**config.mk**
```make
export PLATFORM = asap7
export DESIGN_NAME = mem_access_unit_flat
export DESIGN_NICKNAME = d
export VERILOG_FILES = /design/src/rtl/mem_access_unit_if.sv /design/src/rtl/mem_access_unit.sv /design/src/flat_wrapper.sv
export SDC_FILE = /design/constraint.sdc
export NUM_CORES = 1
export LEC_CHECK = 0
export BUFFER_PORTS_ARGS = -buffer_cell BUFx2_ASAP7_75t_R
export CAP_MARGIN = 0
export CORE_MARGIN = 1
export CORE_UTILIZATION = 50
export CORNER = BC
export CTS_CLUSTER_DIAMETER = 20
export DETAILED_ROUTE_END_ITERATION = 8
export PLACE_DENSITY = 0.84
export SLEW_MARGIN = 0
export SYNTH_ARGS = -nofsm -noshare
export SYNTH_HDL_FRONTEND = slang
export SYNTH_SLANG_ARGS = --single-unit
```
**constraint.sdc**
```tcl
# times in ps, capacitances in fF
create_clock -name clk -period 255 [get_ports clk]
set_input_delay 12.75 -clock clk [delete_from_list [all_inputs] [get_ports clk]]
set_output_delay 12.75 -clock clk [all_outputs]
set_load 2 [all_outputs]
```
**src/rtl/mem_access_unit_if.sv**
```systemverilog
// ============================================================================
// Module      : mem_access_unit_if
// Description : Data-memory bus bundle between the MEM-stage master and memory.
// Revision    : 1.0 - initial release
// ============================================================================
`default_nettype none

interface mem_access_unit_if;
   logic        bus_req;
   logic        bus_we;
   logic [31:0] bus_addr;
   logic [31:0] bus_wdata;
   logic [3:0]  bus_wstrb;
   logic        bus_ack;
   logic [31:0] bus_rdata;
   logic        bus_err;

   modport master (
      output bus_req, bus_we, bus_addr, bus_wdata, bus_wstrb,
      input  bus_ack, bus_rdata, bus_err
   );

   modport slave (
      input  bus_req, bus_we, bus_addr, bus_wdata, bus_wstrb,
      output bus_ack, bus_rdata, bus_err
   );
endinterface

`default_nettype wire

```
**src/rtl/mem_access_unit.sv**
```systemverilog
// ============================================================================
// Module      : mem_access_unit
// Description : MEM-stage load/store bus master with stall request and fault
//               reporting (mcause codes 4..7).
// Revision    : 1.0 - initial release
// ============================================================================
`default_nettype none

module mem_access_unit #(
   parameter int TIMEOUT = 64,
   parameter int CNT_W   = 7
) (
   input  wire logic        clk,
   input  wire logic        rst,
   input  wire logic        req_valid,
   input  wire logic        req_we,
   input  wire logic [1:0]  req_size,
   input  wire logic        req_unsigned,
   input  wire logic [31:0] req_addr,
   input  wire logic [31:0] req_wdata,
   input  wire logic        mem_flush,
   output logic             mem_stall,
   output logic             mem_done,
   output logic [31:0]      rdata_out,
   output logic [3:0]       mem_error,
   mem_access_unit_if.master bus
);

   typedef enum logic [1:0] {
      S_IDLE = 2'd0,
      S_BUSY = 2'd1,
      S_DONE = 2'd2
   } state_t;

   localparam logic [CNT_W-1:0] c_cnt_last   = CNT_W'(TIMEOUT - 1);
   localparam logic [3:0]       c_err_none   = 4'd0;
   localparam logic [3:0]       c_err_ld_mis = 4'd4;
   localparam logic [3:0]       c_err_ld_flt = 4'd5;
   localparam logic [3:0]       c_err_st_mis = 4'd6;
   localparam logic [3:0]       c_err_st_flt = 4'd7;

   state_t           r_state;
   state_t           w_state_nxt;
   logic [CNT_W-1:0] r_cnt;

   logic             r_bus_req;
   logic             r_bus_we;
   logic [31:0]      r_bus_addr;
   logic [31:0]      r_bus_wdata;
   logic [3:0]       r_bus_wstrb;
   logic [1:0]       r_size;
   logic             r_unsigned;
   logic [1:0]       r_addr_lo;
   logic [31:0]      r_rdata;
   logic [3:0]       r_error;

   logic             w_accept;
   logic             w_misaligned;
   logic             w_timeout;
   logic             w_stall;
   logic             w_done;
   logic [31:0]      w_st_data;
   logic [3:0]       w_st_strb;
   logic [7:0]       w_ld_byte;
   logic [15:0]      w_ld_half;
   logic [31:0]      w_ld_data;

   assign w_accept     = req_valid && !mem_flush;
   assign w_misaligned = ((req_size == 2'b01) && req_addr[0]) ||
                         (req_size[1] && (req_addr[1:0] != 2'b00));
   assign w_timeout    = (r_cnt == c_cnt_last);

   // Store lane replication and byte strobes
   always_comb begin
      w_st_data = req_wdata;
      w_st_strb = 4'b1111;
      case (req_size)
         2'b00: begin
            w_st_data = {4{req_wdata[7:0]}};
            w_st_strb = 4'b0001 << req_addr[1:0];
         end
         2'b01: begin
            w_st_data = {2{req_wdata[15:0]}};
            w_st_strb = 4'b0011 << req_addr[1:0];
         end
         default: begin
            w_st_data = req_wdata;
            w_st_strb = 4'b1111;
         end
      endcase
      if (!req_we) begin
         w_st_strb = 4'b0000;
      end
   end

   // Load lane selection and sign/zero extension
   always_comb begin
      w_ld_byte = 8'h00;
      w_ld_half = r_addr_lo[1] ? bus.bus_rdata[31:16] : bus.bus_rdata[15:0];
      w_ld_data = bus.bus_rdata;
      case (r_addr_lo)
         2'd0:    w_ld_byte = bus.bus_rdata[7:0];
         2'd1:    w_ld_byte = bus.bus_rdata[15:8];
         2'd2:    w_ld_byte = bus.bus_rdata[23:16];
         default: w_ld_byte = bus.bus_rdata[31:24];
      endcase
      case (r_size)
         2'b00:   w_ld_data = r_unsigned ? {24'h000000, w_ld_byte}
                                         : {{24{w_ld_byte[7]}}, w_ld_byte};
         2'b01:   w_ld_data = r_unsigned ? {16'h0000, w_ld_half}
                                         : {{16{w_ld_half[15]}}, w_ld_half};
         default: w_ld_data = bus.bus_rdata;
      endcase
   end

   always_ff @(posedge clk) begin
      if (rst) begin
         r_state <= S_IDLE;
      end else begin
         r_state <= w_state_nxt;
      end
   end

   always_comb begin
      w_state_nxt = r_state;
      w_stall     = 1'b0;
      w_done      = 1'b0;
      case (r_state)
         S_IDLE: begin
            if (w_accept) begin
               if (w_misaligned) begin
                  w_state_nxt = S_DONE;
               end else begin
                  w_stall     = 1'b1;
                  w_state_nxt = S_BUSY;
               end
            end
         end
         S_BUSY: begin
            w_stall = 1'b1;
            if (bus.bus_ack || w_timeout) begin
               w_state_nxt = S_DONE;
            end
         end
         S_DONE: begin
            // req_valid is deliberately ignored so the retiring instruction is not re-issued
            w_done      = 1'b1;
            w_state_nxt = S_IDLE;
         end
         default: begin
            w_state_nxt = S_IDLE;
         end
      endcase
   end

   always_ff @(posedge clk) begin
      if (rst) begin
         r_cnt       <= '0;
         r_bus_req   <= 1'b0;
         r_bus_we    <= 1'b0;
         r_bus_addr  <= 32'h0;
         r_bus_wdata <= 32'h0;
         r_bus_wstrb <= 4'b0000;
         r_size      <= 2'b00;
         r_unsigned  <= 1'b0;
         r_addr_lo   <= 2'b00;
         r_rdata     <= 32'h0;
         r_error     <= c_err_none;
      end else begin
         case (r_state)
            S_IDLE: begin
               r_cnt <= '0;
               if (w_accept) begin
                  if (w_misaligned) begin
                     r_error <= req_we ? c_err_st_mis : c_err_ld_mis;
                  end else begin
                     r_bus_req   <= 1'b1;
                     r_bus_we    <= req_we;
                     r_bus_addr  <= {req_addr[31:2], 2'b00};
                     r_bus_wdata <= w_st_data;
                     r_bus_wstrb <= w_st_strb;
                     r_size      <= req_size;
                     r_unsigned  <= req_unsigned;
                     r_addr_lo   <= req_addr[1:0];
                  end
               end
            end
            S_BUSY: begin
               if (bus.bus_ack) begin
                  r_bus_req <= 1'b0;
                  r_cnt     <= '0;
                  r_rdata   <= r_bus_we ? 32'h0 : w_ld_data;
                  if (bus.bus_err) begin
                     r_error <= r_bus_we ? c_err_st_flt : c_err_ld_flt;
                  end else begin
                     r_error <= c_err_none;
                  end
               end else if (w_timeout) begin
                  r_bus_req <= 1'b0;
                  r_cnt     <= '0;
                  r_error   <= r_bus_we ? c_err_st_flt : c_err_ld_flt;
               end else begin
                  r_cnt <= r_cnt + 1'b1;
               end
            end
            S_DONE: begin
               r_rdata <= 32'h0;
               r_error <= c_err_none;
            end
            default: begin
               r_bus_req <= 1'b0;
            end
         endcase
      end
   end

   // Reset forces the combinational handshake outputs low as well
   assign mem_stall     = w_stall && !rst;
   assign mem_done      = w_done && !rst;
   assign rdata_out     = r_rdata;
   assign mem_error     = r_error;
   assign bus.bus_req   = r_bus_req;
   assign bus.bus_we    = r_bus_we;
   assign bus.bus_addr  = r_bus_addr;
   assign bus.bus_wdata = r_bus_wdata;
   assign bus.bus_wstrb = r_bus_wstrb;

endmodule

`default_nettype wire

```
**src/flat_wrapper.sv**
```systemverilog
// flat-port wrapper written by rule: the top's interface ports become plain ports
module mem_access_unit_flat 
#(
   parameter int TIMEOUT = 64,
   parameter int CNT_W   = 7
)
  (clk, rst, req_valid, req_we, req_size, req_unsigned, req_addr, req_wdata, mem_flush, mem_stall, mem_done, rdata_out, mem_error, bus_bus_req, bus_bus_we, bus_bus_addr, bus_bus_wdata, bus_bus_wstrb, bus_bus_ack, bus_bus_rdata, bus_bus_err);
  mem_access_unit_if bus_i ();
  input  wire logic clk;
  input  wire logic rst;
  input  wire logic req_valid;
  input  wire logic req_we;
  input  wire logic [1:0] req_size;
  input  wire logic req_unsigned;
  input  wire logic [31:0] req_addr;
  input  wire logic [31:0] req_wdata;
  input  wire logic mem_flush;
  output logic mem_stall;
  output logic mem_done;
  output logic [31:0] rdata_out;
  output logic [3:0] mem_error;
  output wire logic [$bits(bus_i.bus_req)-1:0] bus_bus_req;
  output wire logic [$bits(bus_i.bus_we)-1:0] bus_bus_we;
  output wire logic [$bits(bus_i.bus_addr)-1:0] bus_bus_addr;
  output wire logic [$bits(bus_i.bus_wdata)-1:0] bus_bus_wdata;
  output wire logic [$bits(bus_i.bus_wstrb)-1:0] bus_bus_wstrb;
  input wire logic [$bits(bus_i.bus_ack)-1:0] bus_bus_ack;
  input wire logic [$bits(bus_i.bus_rdata)-1:0] bus_bus_rdata;
  input wire logic [$bits(bus_i.bus_err)-1:0] bus_bus_err;
  assign bus_bus_req = bus_i.bus_req;
  assign bus_bus_we = bus_i.bus_we;
  assign bus_bus_addr = bus_i.bus_addr;
  assign bus_bus_wdata = bus_i.bus_wdata;
  assign bus_bus_wstrb = bus_i.bus_wstrb;
  assign bus_i.bus_ack = bus_bus_ack;
  assign bus_i.bus_rdata = bus_bus_rdata;
  assign bus_i.bus_err = bus_bus_err;
  mem_access_unit #(.TIMEOUT(TIMEOUT), .CNT_W(CNT_W)) u_core (.clk(clk), .rst(rst), .req_valid(req_valid), .req_we(req_we), .req_size(req_size), .req_unsigned(req_unsigned), .req_addr(req_addr), .req_wdata(req_wdata), .mem_flush(mem_flush), .mem_stall(mem_stall), .mem_done(mem_done), .rdata_out(rdata_out), .mem_error(mem_error), .bus(bus_i));
endmodule
```
# Word-level counts from Yosys, hierarchy flattened
# Cells that the tools add are included.
# classes
n_addsub,1
n_div,0
n_shift,2
n_bitwise,2
muxes,35
mul,0
n_eq_ne,13
magnitude_cmp,0
reduce_logical,22
# op_table
cell,count
$pmux W32 S2,3
$mux W32,4
$mux W4,6
$pmux W8 S3,1
$mux W16,1
$mux W7,2
$pmux W7 S2,1
$pmux W4 S3,1
$mux W2,5
$eq A2 B1 Y1 const B,4
$logic_not A2 Y1,4
$pmux W4 S2,1
$reduce_and A4 Y1,2
$add A7 B1 Y7 const B,1
$eq A7 B6 Y1 const B,1
$mux W1,7
$ne A2 B1 Y1 const B,3
$reduce_bool A2 Y1,3
$logic_and A1 B1 Y1,5
$eq A2 B2 Y1 const B,2
$ne A2 B2 Y1 const B,2
$pmux W2 S2,1
$reduce_and A2 Y1,2
$shl A1 B2 Y4 const A,1
other kinds (9),12
# totals
romBits,0
ram_bits,0
reg_bits,118
output_inout_bits,108
elab_cells,87
latchBits,0
memories,0

# Longest topological paths before layout
# Gate-level depths: netlist (run 1).
# logic_depth
ltp_word,7
mapped_depth,8
depth_no_buf,5

# Least setup slack after synthesis (run 1)
# Ideal clock, no wire load.
# synth_timing
path_type,flip-flop to flip-flop
from,register u_core.r_addr_lo[1]
to,register u_core.r_rdata[17] (netlist: u_core.rdata_out[17])
path_buffers,2
period_less_slack_ps,185.1
stages_incl_launch_ff,8
required_ps,247.7
path_slack_ps,69.9
t_arrival_ps,177.8
cell_sequence,DFFHQNx1 -> BUFx6f -> AND2x4 -> AO21x1 -> AO32x2 -> BUFx6f -> AO22x1 -> AO22x2
# synth_via
elab_chain_len,7
word_cells_on_any_way,11
classes_between,2 x eq/ne; 8 x mux; 1 x reduce/logical
# synth_rtl
item,line,source
start: declaration,mem_access_unit.sv:53,logic [1:0] r_addr_lo;
start signal: assignment,mem_access_unit.sv:184,r_addr_lo <= req_addr[1:0];
$eq A2 B2 Y1 (tied with other cells),mem_access_unit.sv:101,case (r_addr_lo)
$pmux W8 S3,mem_access_unit.sv:101,
$mux W32,mem_access_unit.sv:108,"2'b00: w_ld_data = r_unsigned ? {24'h000000, w_ld_byte}"
$pmux W32 S2 (*),mem_access_unit.sv:107,case (r_size)
$mux W32 (*),mem_access_unit.sv:192,r_rdata <= r_bus_we ? 32'h0 : w_ld_data;
$mux W32 (*),mem_access_unit.sv:189,if (bus.bus_ack) begin
$pmux W32 S2 (*),mem_access_unit.sv:170,case (r_state)
end signal: assignment,mem_access_unit.sv:192,
end: declaration,mem_access_unit.sv:54,logic [31:0] r_rdata;
# Every way passes the cells marked *; elsewhere a longest branch is shown, timed or not. The select of a mux whose other input is x is not followed.
# A chain may end at the register's enable or synchronous reset.

# Final worst setup path (run 1)
# layout_timing
from,register u_core.r_state[1]
to,output port mem_stall
# layout_via
elab_chain_len,3
word_cells_on_any_way,4
classes_between,1 x eq/ne; 1 x mux; 2 x reduce/logical
# layout_rtl
item,line,source
start: declaration,mem_access_unit.sv:42,state_t r_state;
start signal: assignment,mem_access_unit.sv:120,r_state <= w_state_nxt;
$eq A2 B1 Y1 or $logic_not A2 Y1 (tied branches),mem_access_unit.sv:128,case (r_state)
$pmux W1 S2 (*),mem_access_unit.sv:128,
$logic_and A1 B1 Y1 (*),mem_access_unit.sv:218,assign mem_stall = w_stall && !rst;
end: declaration,flat_wrapper.sv:18,output logic mem_stall;
# Every way passes the cells marked *; elsewhere a longest branch is shown, timed or not.

==> metrics, run 1 <==
Slew @ Worst Pin 141 ps; port bufs 210; Clk Latency, worst-skew pair between 60 and 70 ps; die area 231 µm²; via count between 8000 and 9000; Nets 1247; Diodes inserted 0; Cell Rows 48; CTS tree done; drt total wl around 2.8 mm; Yosys cell types 35; pre-CTS setup slack roughly 35 ps; Synth Flop Type DFFHQNx1; crit path capture type primary output; # fillers slightly below 700; IO Pins 214; total track usage between 10% and 20%; Max Cap Viol 0; Hold WC Path Type input pin to flip-flop; CP Max Fanout 35; post-synthesis cell area a little under 90 µm²; GRT overflow 0; CTS H-Tree Depth 4; Seq/Total Area, Yosys 39.3%; hpwl dp ~1.5 mm; layout cell share with drive strength beyond 1 ~58%; setup TNS 0 ps; Bufs on Longest Clock Path 2; status completed; Gate Count Post-Synth 699; area delta synth->final 46.1%; most frequent cells in the layout BUFx2, INVx1, DFFHQNx1; commonest non-fill, non-tap cell in the layout BUFx2; Remaining DRCs 0; root buf cell BUFx4; Placer Congestion 0.599; Core Area around 170 µm²; Fmax 4120 MHz; Setup Crit Path Kind flip-flop to primary output; Setup-failing EPs final 0; Pwr per Cell Area ~17000 nW/µm²; post-synthesis register bit count around 120; drt wl/cell between 2 and 2.5 µm; RSZ-0062 raised after global routing no; Clock Pin Slew Worst Setup and Hold Paths around 12 ps; Final Worst Setup Slack 12.3 ps; M4 Wirelength about 460 µm; Antenna Nets Post-Route 0; first-pass GRT wire length 4.00 mm; largest net degree at the start of global routing 82; crit path time final between 200 and 250 ps; cts bufs inserted 17; vias in the first global route around 8000; Req. time, crit path between 200 and 250 ps; Slew headroom a little under three fifths; Lkg Pwr roughly 80 nW; die height around 15 µm; critical path arrival about 230 ps; WL M2 818 µm; async set-reset flop share out of synthesis 0%; initial core utilization about 50%; Syn Area/Cell 0.124 µm²; Post-Route Utilization about three quarters; Final Hold Fails 0; Iter 0 DRT Violations ~220; kind of start point of the critical path flip-flop; Slew Viols, Final 0; die width ~15 µm; M3 wire length approximately 1.4 mm; post-DR vias/cell just over 7; total number of yosys warnings 1; clk_skew approximately 3.3 ps; Peak VDD IR roughly 6.6 mV; DR pass1 iterations 4; final worst-path cycle share 95.2%; clock sinks approximately 120
through the flow:
step / cells / hold WS (ps) / power, mW / cell area [µm²]
finish: 1249 / 3.67 / 2.17 / 127
CTS: 1197 / -16.2 / 2.12 / 123
global placement: 963 / 35.1 / 1.15 / 102
detailed placement: 963 / 35.3 / 1.15 / 102
global route: 1249 / 0.480 / 2.20 / 127
floorplan: 701 / 21.3 / 1.06 / 87.0
cell families after synthesis:
kind of cell           Yosys count  synth area share [%]
AND/OR/NAND/NOR                 95                  10.1
other                            1                0.0503
AO/OA/AOI/OAI                  295                  38.3
buffers and inverters          191                  12.3
flip-flops                     117                  39.3
critical path: stages (launching register included):
cell and delay (ps):
DFFHQNx2 43, AND2x4 17, AND3x2 30, BUFx16f 20, AND2x2 22, OA21x2 18
BUFx2 16
Yosys cell counts, types with 3 or more instances:
library cell	n	area (µm²)
OAI21x1	8	0.933
AO221x1	14	2.04
OR2x2	15	1.31
INVx1	131	5.73
OA211x2	72	8.40
AO21x1	106	9.27
AO22x1	22	2.89
AOI21x1	21	2.45
NOR2x1	13	1.14
OA222x2	8	1.40
OAI22x1	15	2.19
BUFx6f	6	0.875
AO22x2	10	1.46
OR4x1	4	0.408
AND4x1	3	0.306
BUFx2	40	2.92
AND2x2	31	2.71
DFFHQNx1	117	34.1
OA21x2	11	1.12
NAND2x1	9	0.787
INVx2	3	0.175
AOI22x1	3	0.437
AND3x1	12	1.05
BUFx3	10	0.875
where the power goes:
group	switching, mW	leakage [nW]	total [mW]	internal [mW]
Sequential	0.0159	19.3	0.758	0.743
Clock	0.347	5.46	0.918	0.571
Combinational	0.230	55.3	0.489	0.259
registers in the layout, indices dropped and copies added, names as in the netlist:
register              cells
u_core.bus.bus_req        1
u_core.rdata_out         32
u_core.r_unsigned         1
u_core.bus.bus_wdata     32
u_core.bus.bus_we         1
u_core.r_size             2
u_core.mem_error          3
u_core.bus.bus_addr      30
u_core.r_state            2
u_core.r_cnt              7
u_core.bus.bus_wstrb      4
u_core.r_addr_lo          2
metal layers:
layer,vias up,global-route usage [%],part of all wire (%)
M7,-,0,0.21
M6,2,0,0
M5,2,4.34,4.6
M4,168,6.88,16
M3,945,28.4,50
M2,4552,27.0,29
M1,3305,-,-
layout make-up:
class	instances	area (µm²)	area share, %
flip-flops and latches	117	34.1	26.9
tie cells	3	0.131	0.103
multi-input cells	390	42.1	33.1
well taps	96	2.80	2.21
repair buffers	478	35.4	27.9
inverters	134	5.90	4.65
clock inverters	9	1.52	1.19
clock buffers	22	4.91	3.87
worst paths after layout:
kind                                           from                                     to  slack, ps  cells past startpoint
setup / recovery     u_core.r_state[1]$_SDFFE_PP0P_                              mem_stall         12                      6
hold / removal                         req_wdata[9]  u_core.bus.bus_wdata[25]$_SDFFE_PP0P_          4                      4
setup reg to reg     u_core.r_state[1]$_SDFFE_PP0P_       u_core.rdata_out[8]$_SDFFE_PP0P_         31                      7
hold reg to reg   u_core.rdata_out[14]$_SDFFE_PP0P_      u_core.rdata_out[14]$_SDFFE_PP0P_         36                      1
timing repair:
action	4_1_cts	5_1_grt
setup buffers	2	0
gates resized for setup	5	2
hold endpoints to repair	113	41
setup endpoints to repair	1	1
gates cloned	1	0
hold buffers	200	52
Note: power is estimated with default switching activity, not from simulation.
==> run 2: changes to the inputs <==
--- a/config.mk
+++ b/config.mk
@@ -7,6 +7,7 @@
 export LEC_CHECK = 0
 export BUFFER_PORTS_ARGS = -buffer_cell BUFx2_ASAP7_75t_R
 export CAP_MARGIN = 0
+export CORE_ASPECT_RATIO = 1.75
 export CORE_MARGIN = 1
 export CORE_UTILIZATION = 50
 export CORNER = BC
==> constraint.sdc (replaced) <==
# times in ps, capacitances in fF
create_clock -name clk -period 230 [get_ports clk]
set_input_delay 11.5 -clock clk [delete_from_list [all_inputs] [get_ports clk]]
set_output_delay 11.5 -clock clk [all_outputs]
set_load 2 [all_outputs]
==> metrics, run 2 (synthesis results as in run 1) <==
Final Hold Fails 0; # fillers 708; Slew Viols, Final 0; CP Max Fanout 30; post-route cell area ~130 µm²; Setup Crit Path Kind flip-flop to primary output; Bufs on Longest Clock Path 2; Hold WC Path Type input pin to flip-flop; Hold Path Cell Cnt 4; die height a little under 20 µm; initial core utilization 50.6%; CTS H-Tree Depth 4; Iter 0 DRT Violations between 300 and 400; vias in the first global route between 8000 and 9000; commonest non-fill, non-tap cell in the layout BUFx2; cts bufs inserted 17; Antenna Nets Post-Route 0; die area approximately 230 µm²; final worst-path cycle share between 90% and 100%; setup TNS 0 ps; WHS roughly 3.7 ps; CTS tree done; crit path time final about 220 ps; Max Cap Viol 0; total track usage 13.3%; largest net degree at the start of global routing between 80 and 90; Remaining DRCs 0; layout cell share with drive strength beyond 1 58.9%; IO Pins between 200 and 250; first-pass GRT wire length ~4 mm; Peak VDD IR 9.98 mV; Req. time, crit path about 220 ps; FF-to-FF setup slack 9 ps; via count 8807; Area after DPL 103 µm²; clock sinks roughly 120; FF-to-FF End u_core.rdata_out[12]$_SDFFE_PP0P_; drt total wl between 2 and 3 mm; Cell Count, Final, Fillers Out 1310; Core Area roughly 170 µm²; drt wl/cell 2.09 µm; root buf cell BUFx4; post-DR vias/cell around 6.7; min-delay src req_we; Diodes inserted 0; GRT overflow 0; die width 12.0 µm; port bufs 210; crit path capture type primary output; DR pass1 iterations 4; Clock Pin Slew Worst Setup and Hold Paths roughly 11 ps; Slew @ Worst Pin around 140 ps; cells on worst reg2reg path 7; most frequent CP cell AND2x4; Lkg Pwr 82.6 nW; hpwl dp between 1.5 and 2 mm; status completed; reg2reg start u_core.r_state[1]$_SDFFE_PP0P_; Cell Chain, Critical Path AND2x4, AND3x4, BUFx24, AND2x4, OA21x2, BUFx2; hold path endpoint u_core.bus.bus_wstrb[3]$_SDFFE_PP0P_; Pwr per Cell Area between 15000 and 20000 nW/µm²; kind of start point of the critical path flip-flop; Slew headroom 57.3%; Fmax approximately 4500 MHz; Cell Rows 64; slowest cell on the critical path DFFHQNx1; most frequent cells in the layout BUFx2, INVx1, DFFHQNx1; Placer Congestion between 0.6 and 0.7; Nets 1276; clk_skew 3.92 ps; Setup-failing EPs final 0; CP max stage delay between 40 and 50 ps; Clk Latency, worst-skew pair around 62 ps; critical path arrival ~210 ps; DP Cell Count 1000; area delta synth->final 49.5%
## run 2: final cells by class
cell class | count | area [µm²] | area share [%]
repair buffers | 507 | 38.1 | 29.3
multi-input cells | 390 | 42.2 | 32.5
well taps | 128 | 3.73 | 2.87
clock inverters | 4 | 0.292 | 0.224
tie cells | 3 | 0.131 | 0.101
inverters | 134 | 5.90 | 4.54
flip-flops and latches | 117 | 34.1 | 26.3
clock buffers | 27 | 5.39 | 4.15
## run 2: timing repair
action                                  in CTS  in global routing
pin swaps                                    1                  1
setup buffers                                2                  2
endpoints found under the setup margin       1                  1
endpoints found under the hold margin      114                 39
hold buffers                               211                 63
gates cloned                                 1                  0
resized for setup                            4                  0
## run 2: routing by layer
| metal | up-vias | global-route usage, % | wire [µm] |
|---|---|---|---|
| M1 | 3363 | - | - |
| M2 | 4517 | 23.8 | 753 |
| M3 | 751 | 28.9 | 1490 |
| M4 | 170 | 5.39 | 326 |
| M5 | 4 | 5.87 | 162 |
| M6 | 2 | 0 | 0 |
| M7 | - | 0.429 | 9 |
## run 2: power by group
group	internal (mW)	switching [mW]	total, mW	leakage, nW
clock network	0.658	0.340	0.998	5.31
registers	0.824	0.0144	0.839	19.2
logic	0.303	0.259	0.562	58.1
total	1.79	0.613	2.40	82.6
## run 2: worst max-delay path, delay by kind of cell, from the launching register on
| family | cells | cell delay, ps |
|---|---|---|
| AND/OR/NAND/NOR | 3 | 54 |
| flip-flops | 1 | 43 |
| AO/OA/AOI/OAI | 1 | 17 |
| buffers and inverters | 2 | 35 |
## run 2: worst max-delay path by stage
stage / startpoint / endpoint / slack, ps / depth (start not counted)
2_1_floorplan: u_core.r_addr_lo[1]$_SDFFE_PP0P_ / u_core.rdata_out[17]$_SDFFE_PP0P_ / 45 / 7
3_3_place_gp: u_core.r_state[1]$_SDFFE_PP0P_ / mem_stall / 19 / 6
3_5_place_dp: u_core.r_state[1]$_SDFFE_PP0P_ / mem_stall / 18 / 6
4_1_cts: u_core.r_state[0]$_SDFFE_PP0P_ / mem_stall / 1 / 6
5_1_grt: u_core.r_state[0]$_SDFFE_PP0P_ / mem_stall / -1 / 6
6_report: u_core.r_state[0]$_SDFFE_PP0P_ / mem_stall / 5 / 6
## run 2: per-stage QoR
stage,power [mW],worst slack [ps],util (%)
6_report,2.40,5.37,75.7
4_1_cts,2.35,1.27,72.9
3_5_place_dp,1.29,18.0,60.2
3_3_place_gp,1.29,19.1,60.2
5_1_grt,2.44,-1.09,75.7
2_1_floorplan,1.18,44.9,-
==> run 3: changes to the inputs <==
--- a/config.mk
+++ b/config.mk
@@ -9,7 +9,7 @@
 export CAP_MARGIN = 0
 export CORE_ASPECT_RATIO = 1.75
 export CORE_MARGIN = 1
-export CORE_UTILIZATION = 50
+export CORE_UTILIZATION = 48
 export CORNER = BC
 export CTS_CLUSTER_DIAMETER = 20
 export DETAILED_ROUTE_END_ITERATION = 8
==> constraint.sdc (replaced) <==
# times in ps, capacitances in fF
create_clock -name clk -period 200 [get_ports clk]
set_input_delay 10 -clock clk [delete_from_list [all_inputs] [get_ports clk]]
set_output_delay 10 -clock clk [all_outputs]
set_load 2 [all_outputs]
==> metrics, run 3 (synthesis results as in run 1) <==
Remaining DRCs 0; Slew @ Worst Pin 80.4 ps; Slew headroom ~75%; Placer Congestion approximately 0.62; status finished, violations left; failing checks setup timing; Final Worst Setup Slack -13.0 ps; die width 12.2 µm; critical path arrival roughly 200 ps; CP bufs+invs 2; CP max stage delay roughly 41 ps; drt total wl between 2 and 3 mm; Cell Chain, Critical Path AND2x4, AND3x4, BUFx24, AND2x4, OA21x2, BUFx3; final worst-path cycle share 107%; CTS H-Tree Depth 4; Setup Crit Path Kind flip-flop to primary output; Setup-failing EPs final 2; largest net degree at the start of global routing approximately 70; GRT overflow 0; Hold WC Path Type input pin to flip-flop; Nets 1279; vias in the first global route 8189; drt wl/cell between 2 and 2.5 µm; cts bufs inserted 17; Pwr per Cell Area ~22000 nW/µm²; FF-to-FF End u_core.bus.bus_wstrb[0]$_SDFFE_PP0P_; Clk Latency, worst-skew pair around 60 ps; cells on worst reg2reg path 8; die area about 240 µm²; layout cell share with drive strength beyond 1 approximately three fifths; Antenna Nets Post-Route 0; Slew Viols, Final 0; clk_skew 3.83 ps; CTS tree done; first-pass GRT wire length approximately 4 mm; Peak VDD IR between 10 and 15 mV; min-delay src req_size[0]; RSZ-0062 raised after global routing yes; Core Area 177 µm²; Max Cap Viol 0; Fmax 4690 MHz; Diodes inserted 0; Cell Rows between 60 and 70; Hold Path Cell Cnt 4; WL M2 760 µm; FF/Latch Area approximately 34 µm²; die height ~20 µm; commonest non-fill, non-tap cell in the layout BUFx2; crit path capture type primary output; hold path endpoint u_core.r_size[0]$_SDFFE_PP0P_; M3 wire length 1.55 mm; kind of start point of the critical path flip-flop; M4 Wirelength between 300 and 400 µm; FF-to-FF setup slack -2 ps; Final Hold Fails 0; reg2reg start u_core.r_state[0]$_SDFFE_PP0P_; area delta synth->final 52.4%; setup TNS -15.3 ps; Req. time, crit path ~190 ps; post-DR vias/cell slightly below 7; IO Pins around 210; Clock Pin Slew Worst Setup and Hold Paths 12 ps; slowest cell on the critical path DFFHQNx1; Lkg Pwr ~85 nW; clock sinks 117; total track usage approximately 13%; total chip power just under 3 mW; CP Max Fanout 2; root buf cell BUFx4; initial core utilization roughly 49%; Iter 0 DRT Violations around 230; crit path time final about 210 ps; CP delay by family, top simple AND/OR/NAND/NOR gates; multi-input logic area 42.3 µm²; # fillers ~690; most frequent cells in the layout BUFx2, INVx1, DFFHQNx1; DR pass1 iterations 5; via count 8974; Bufs on Longest Clock Path 2; hpwl dp roughly 1.7 mm; port bufs 210; most frequent CP cell AND2x4
-- run 3: timing repair --
action	in CTS	in global routing
hold buffers	212	51
setup endpoints to repair	1	66
endpoints found under the hold margin	116	48
setup buffers	6	1
gates resized for setup	4	11
cloned	2	0
pin swaps	3	1
-- run 3: area by class of cell --
class,instances,area share [%]
clock buffers,24,4.55
multi-input cells,390,32.0
well taps,130,2.86
repair buffers,510,29.7
tie cells,3,0.0991
clock inverters,8,0.572
flip-flops and latches,117,25.8
inverters,134,4.49
-- run 3: metrics by stage --
step | util [%] | worst slack, ps | instances | cell area (µm²) | hold slack, ps
finish | 74.7 | -13.0 | 1316 | 132 | 2.14
global route | 74.7 | -18.8 | 1316 | 132 | 0.226
CTS | 72.4 | -10.8 | 1264 | 128 | -14.0
detailed placement | 59.1 | 9.00 | 1012 | 105 | 32.6
global placement | 59.1 | 7.75 | 1012 | 105 | 32.4
floorplan | - | 14.9 | 701 | 87.0 | 18.6
-- run 3: worst max path at each step --
stage / startpoint / cells past startpoint / slack, ps / end
floorplan: u_core.r_addr_lo[1]$_SDFFE_PP0P_ / 7 / 15 / u_core.rdata_out[17]$_SDFFE_PP0P_
global placement: u_core.r_state[1]$_SDFFE_PP0P_ / 6 / 8 / mem_stall
detailed placement: u_core.r_state[1]$_SDFFE_PP0P_ / 6 / 9 / mem_stall
CTS: u_core.r_state[1]$_SDFFE_PP0P_ / 6 / -11 / mem_stall
global route: u_core.r_state[0]$_SDFFE_PP0P_ / 6 / -19 / mem_stall
finish: u_core.r_state[0]$_SDFFE_PP0P_ / 6 / -13 / mem_stall
-- run 3: worst reg2reg max path, stage by stage (launching register included) --
cell,delay [ps]
DFFHQNx1,40
AND2x4,18
AND3x4,18
BUFx3,17
BUFx4f,17
NAND2x2,20
BUFx3,26
AO32x1,22
AND2x2,15
-- run 3: per-layer routing --
metal,GRT usage (%),share of wire (%)
M6,0,0.035
M7,0,0.21
M2,23.4,27
M5,6.21,7.7
M3,31.1,54
M4,4.16,11
-- run 3: report_power, final --
| part | total, mW | internal (mW) | switching, mW |
|---|---|---|---|
| clock network | 1.34 | 0.899 | 0.444 |
| logic | 0.667 | 0.365 | 0.303 |
| registers | 0.963 | 0.947 | 0.0166 |
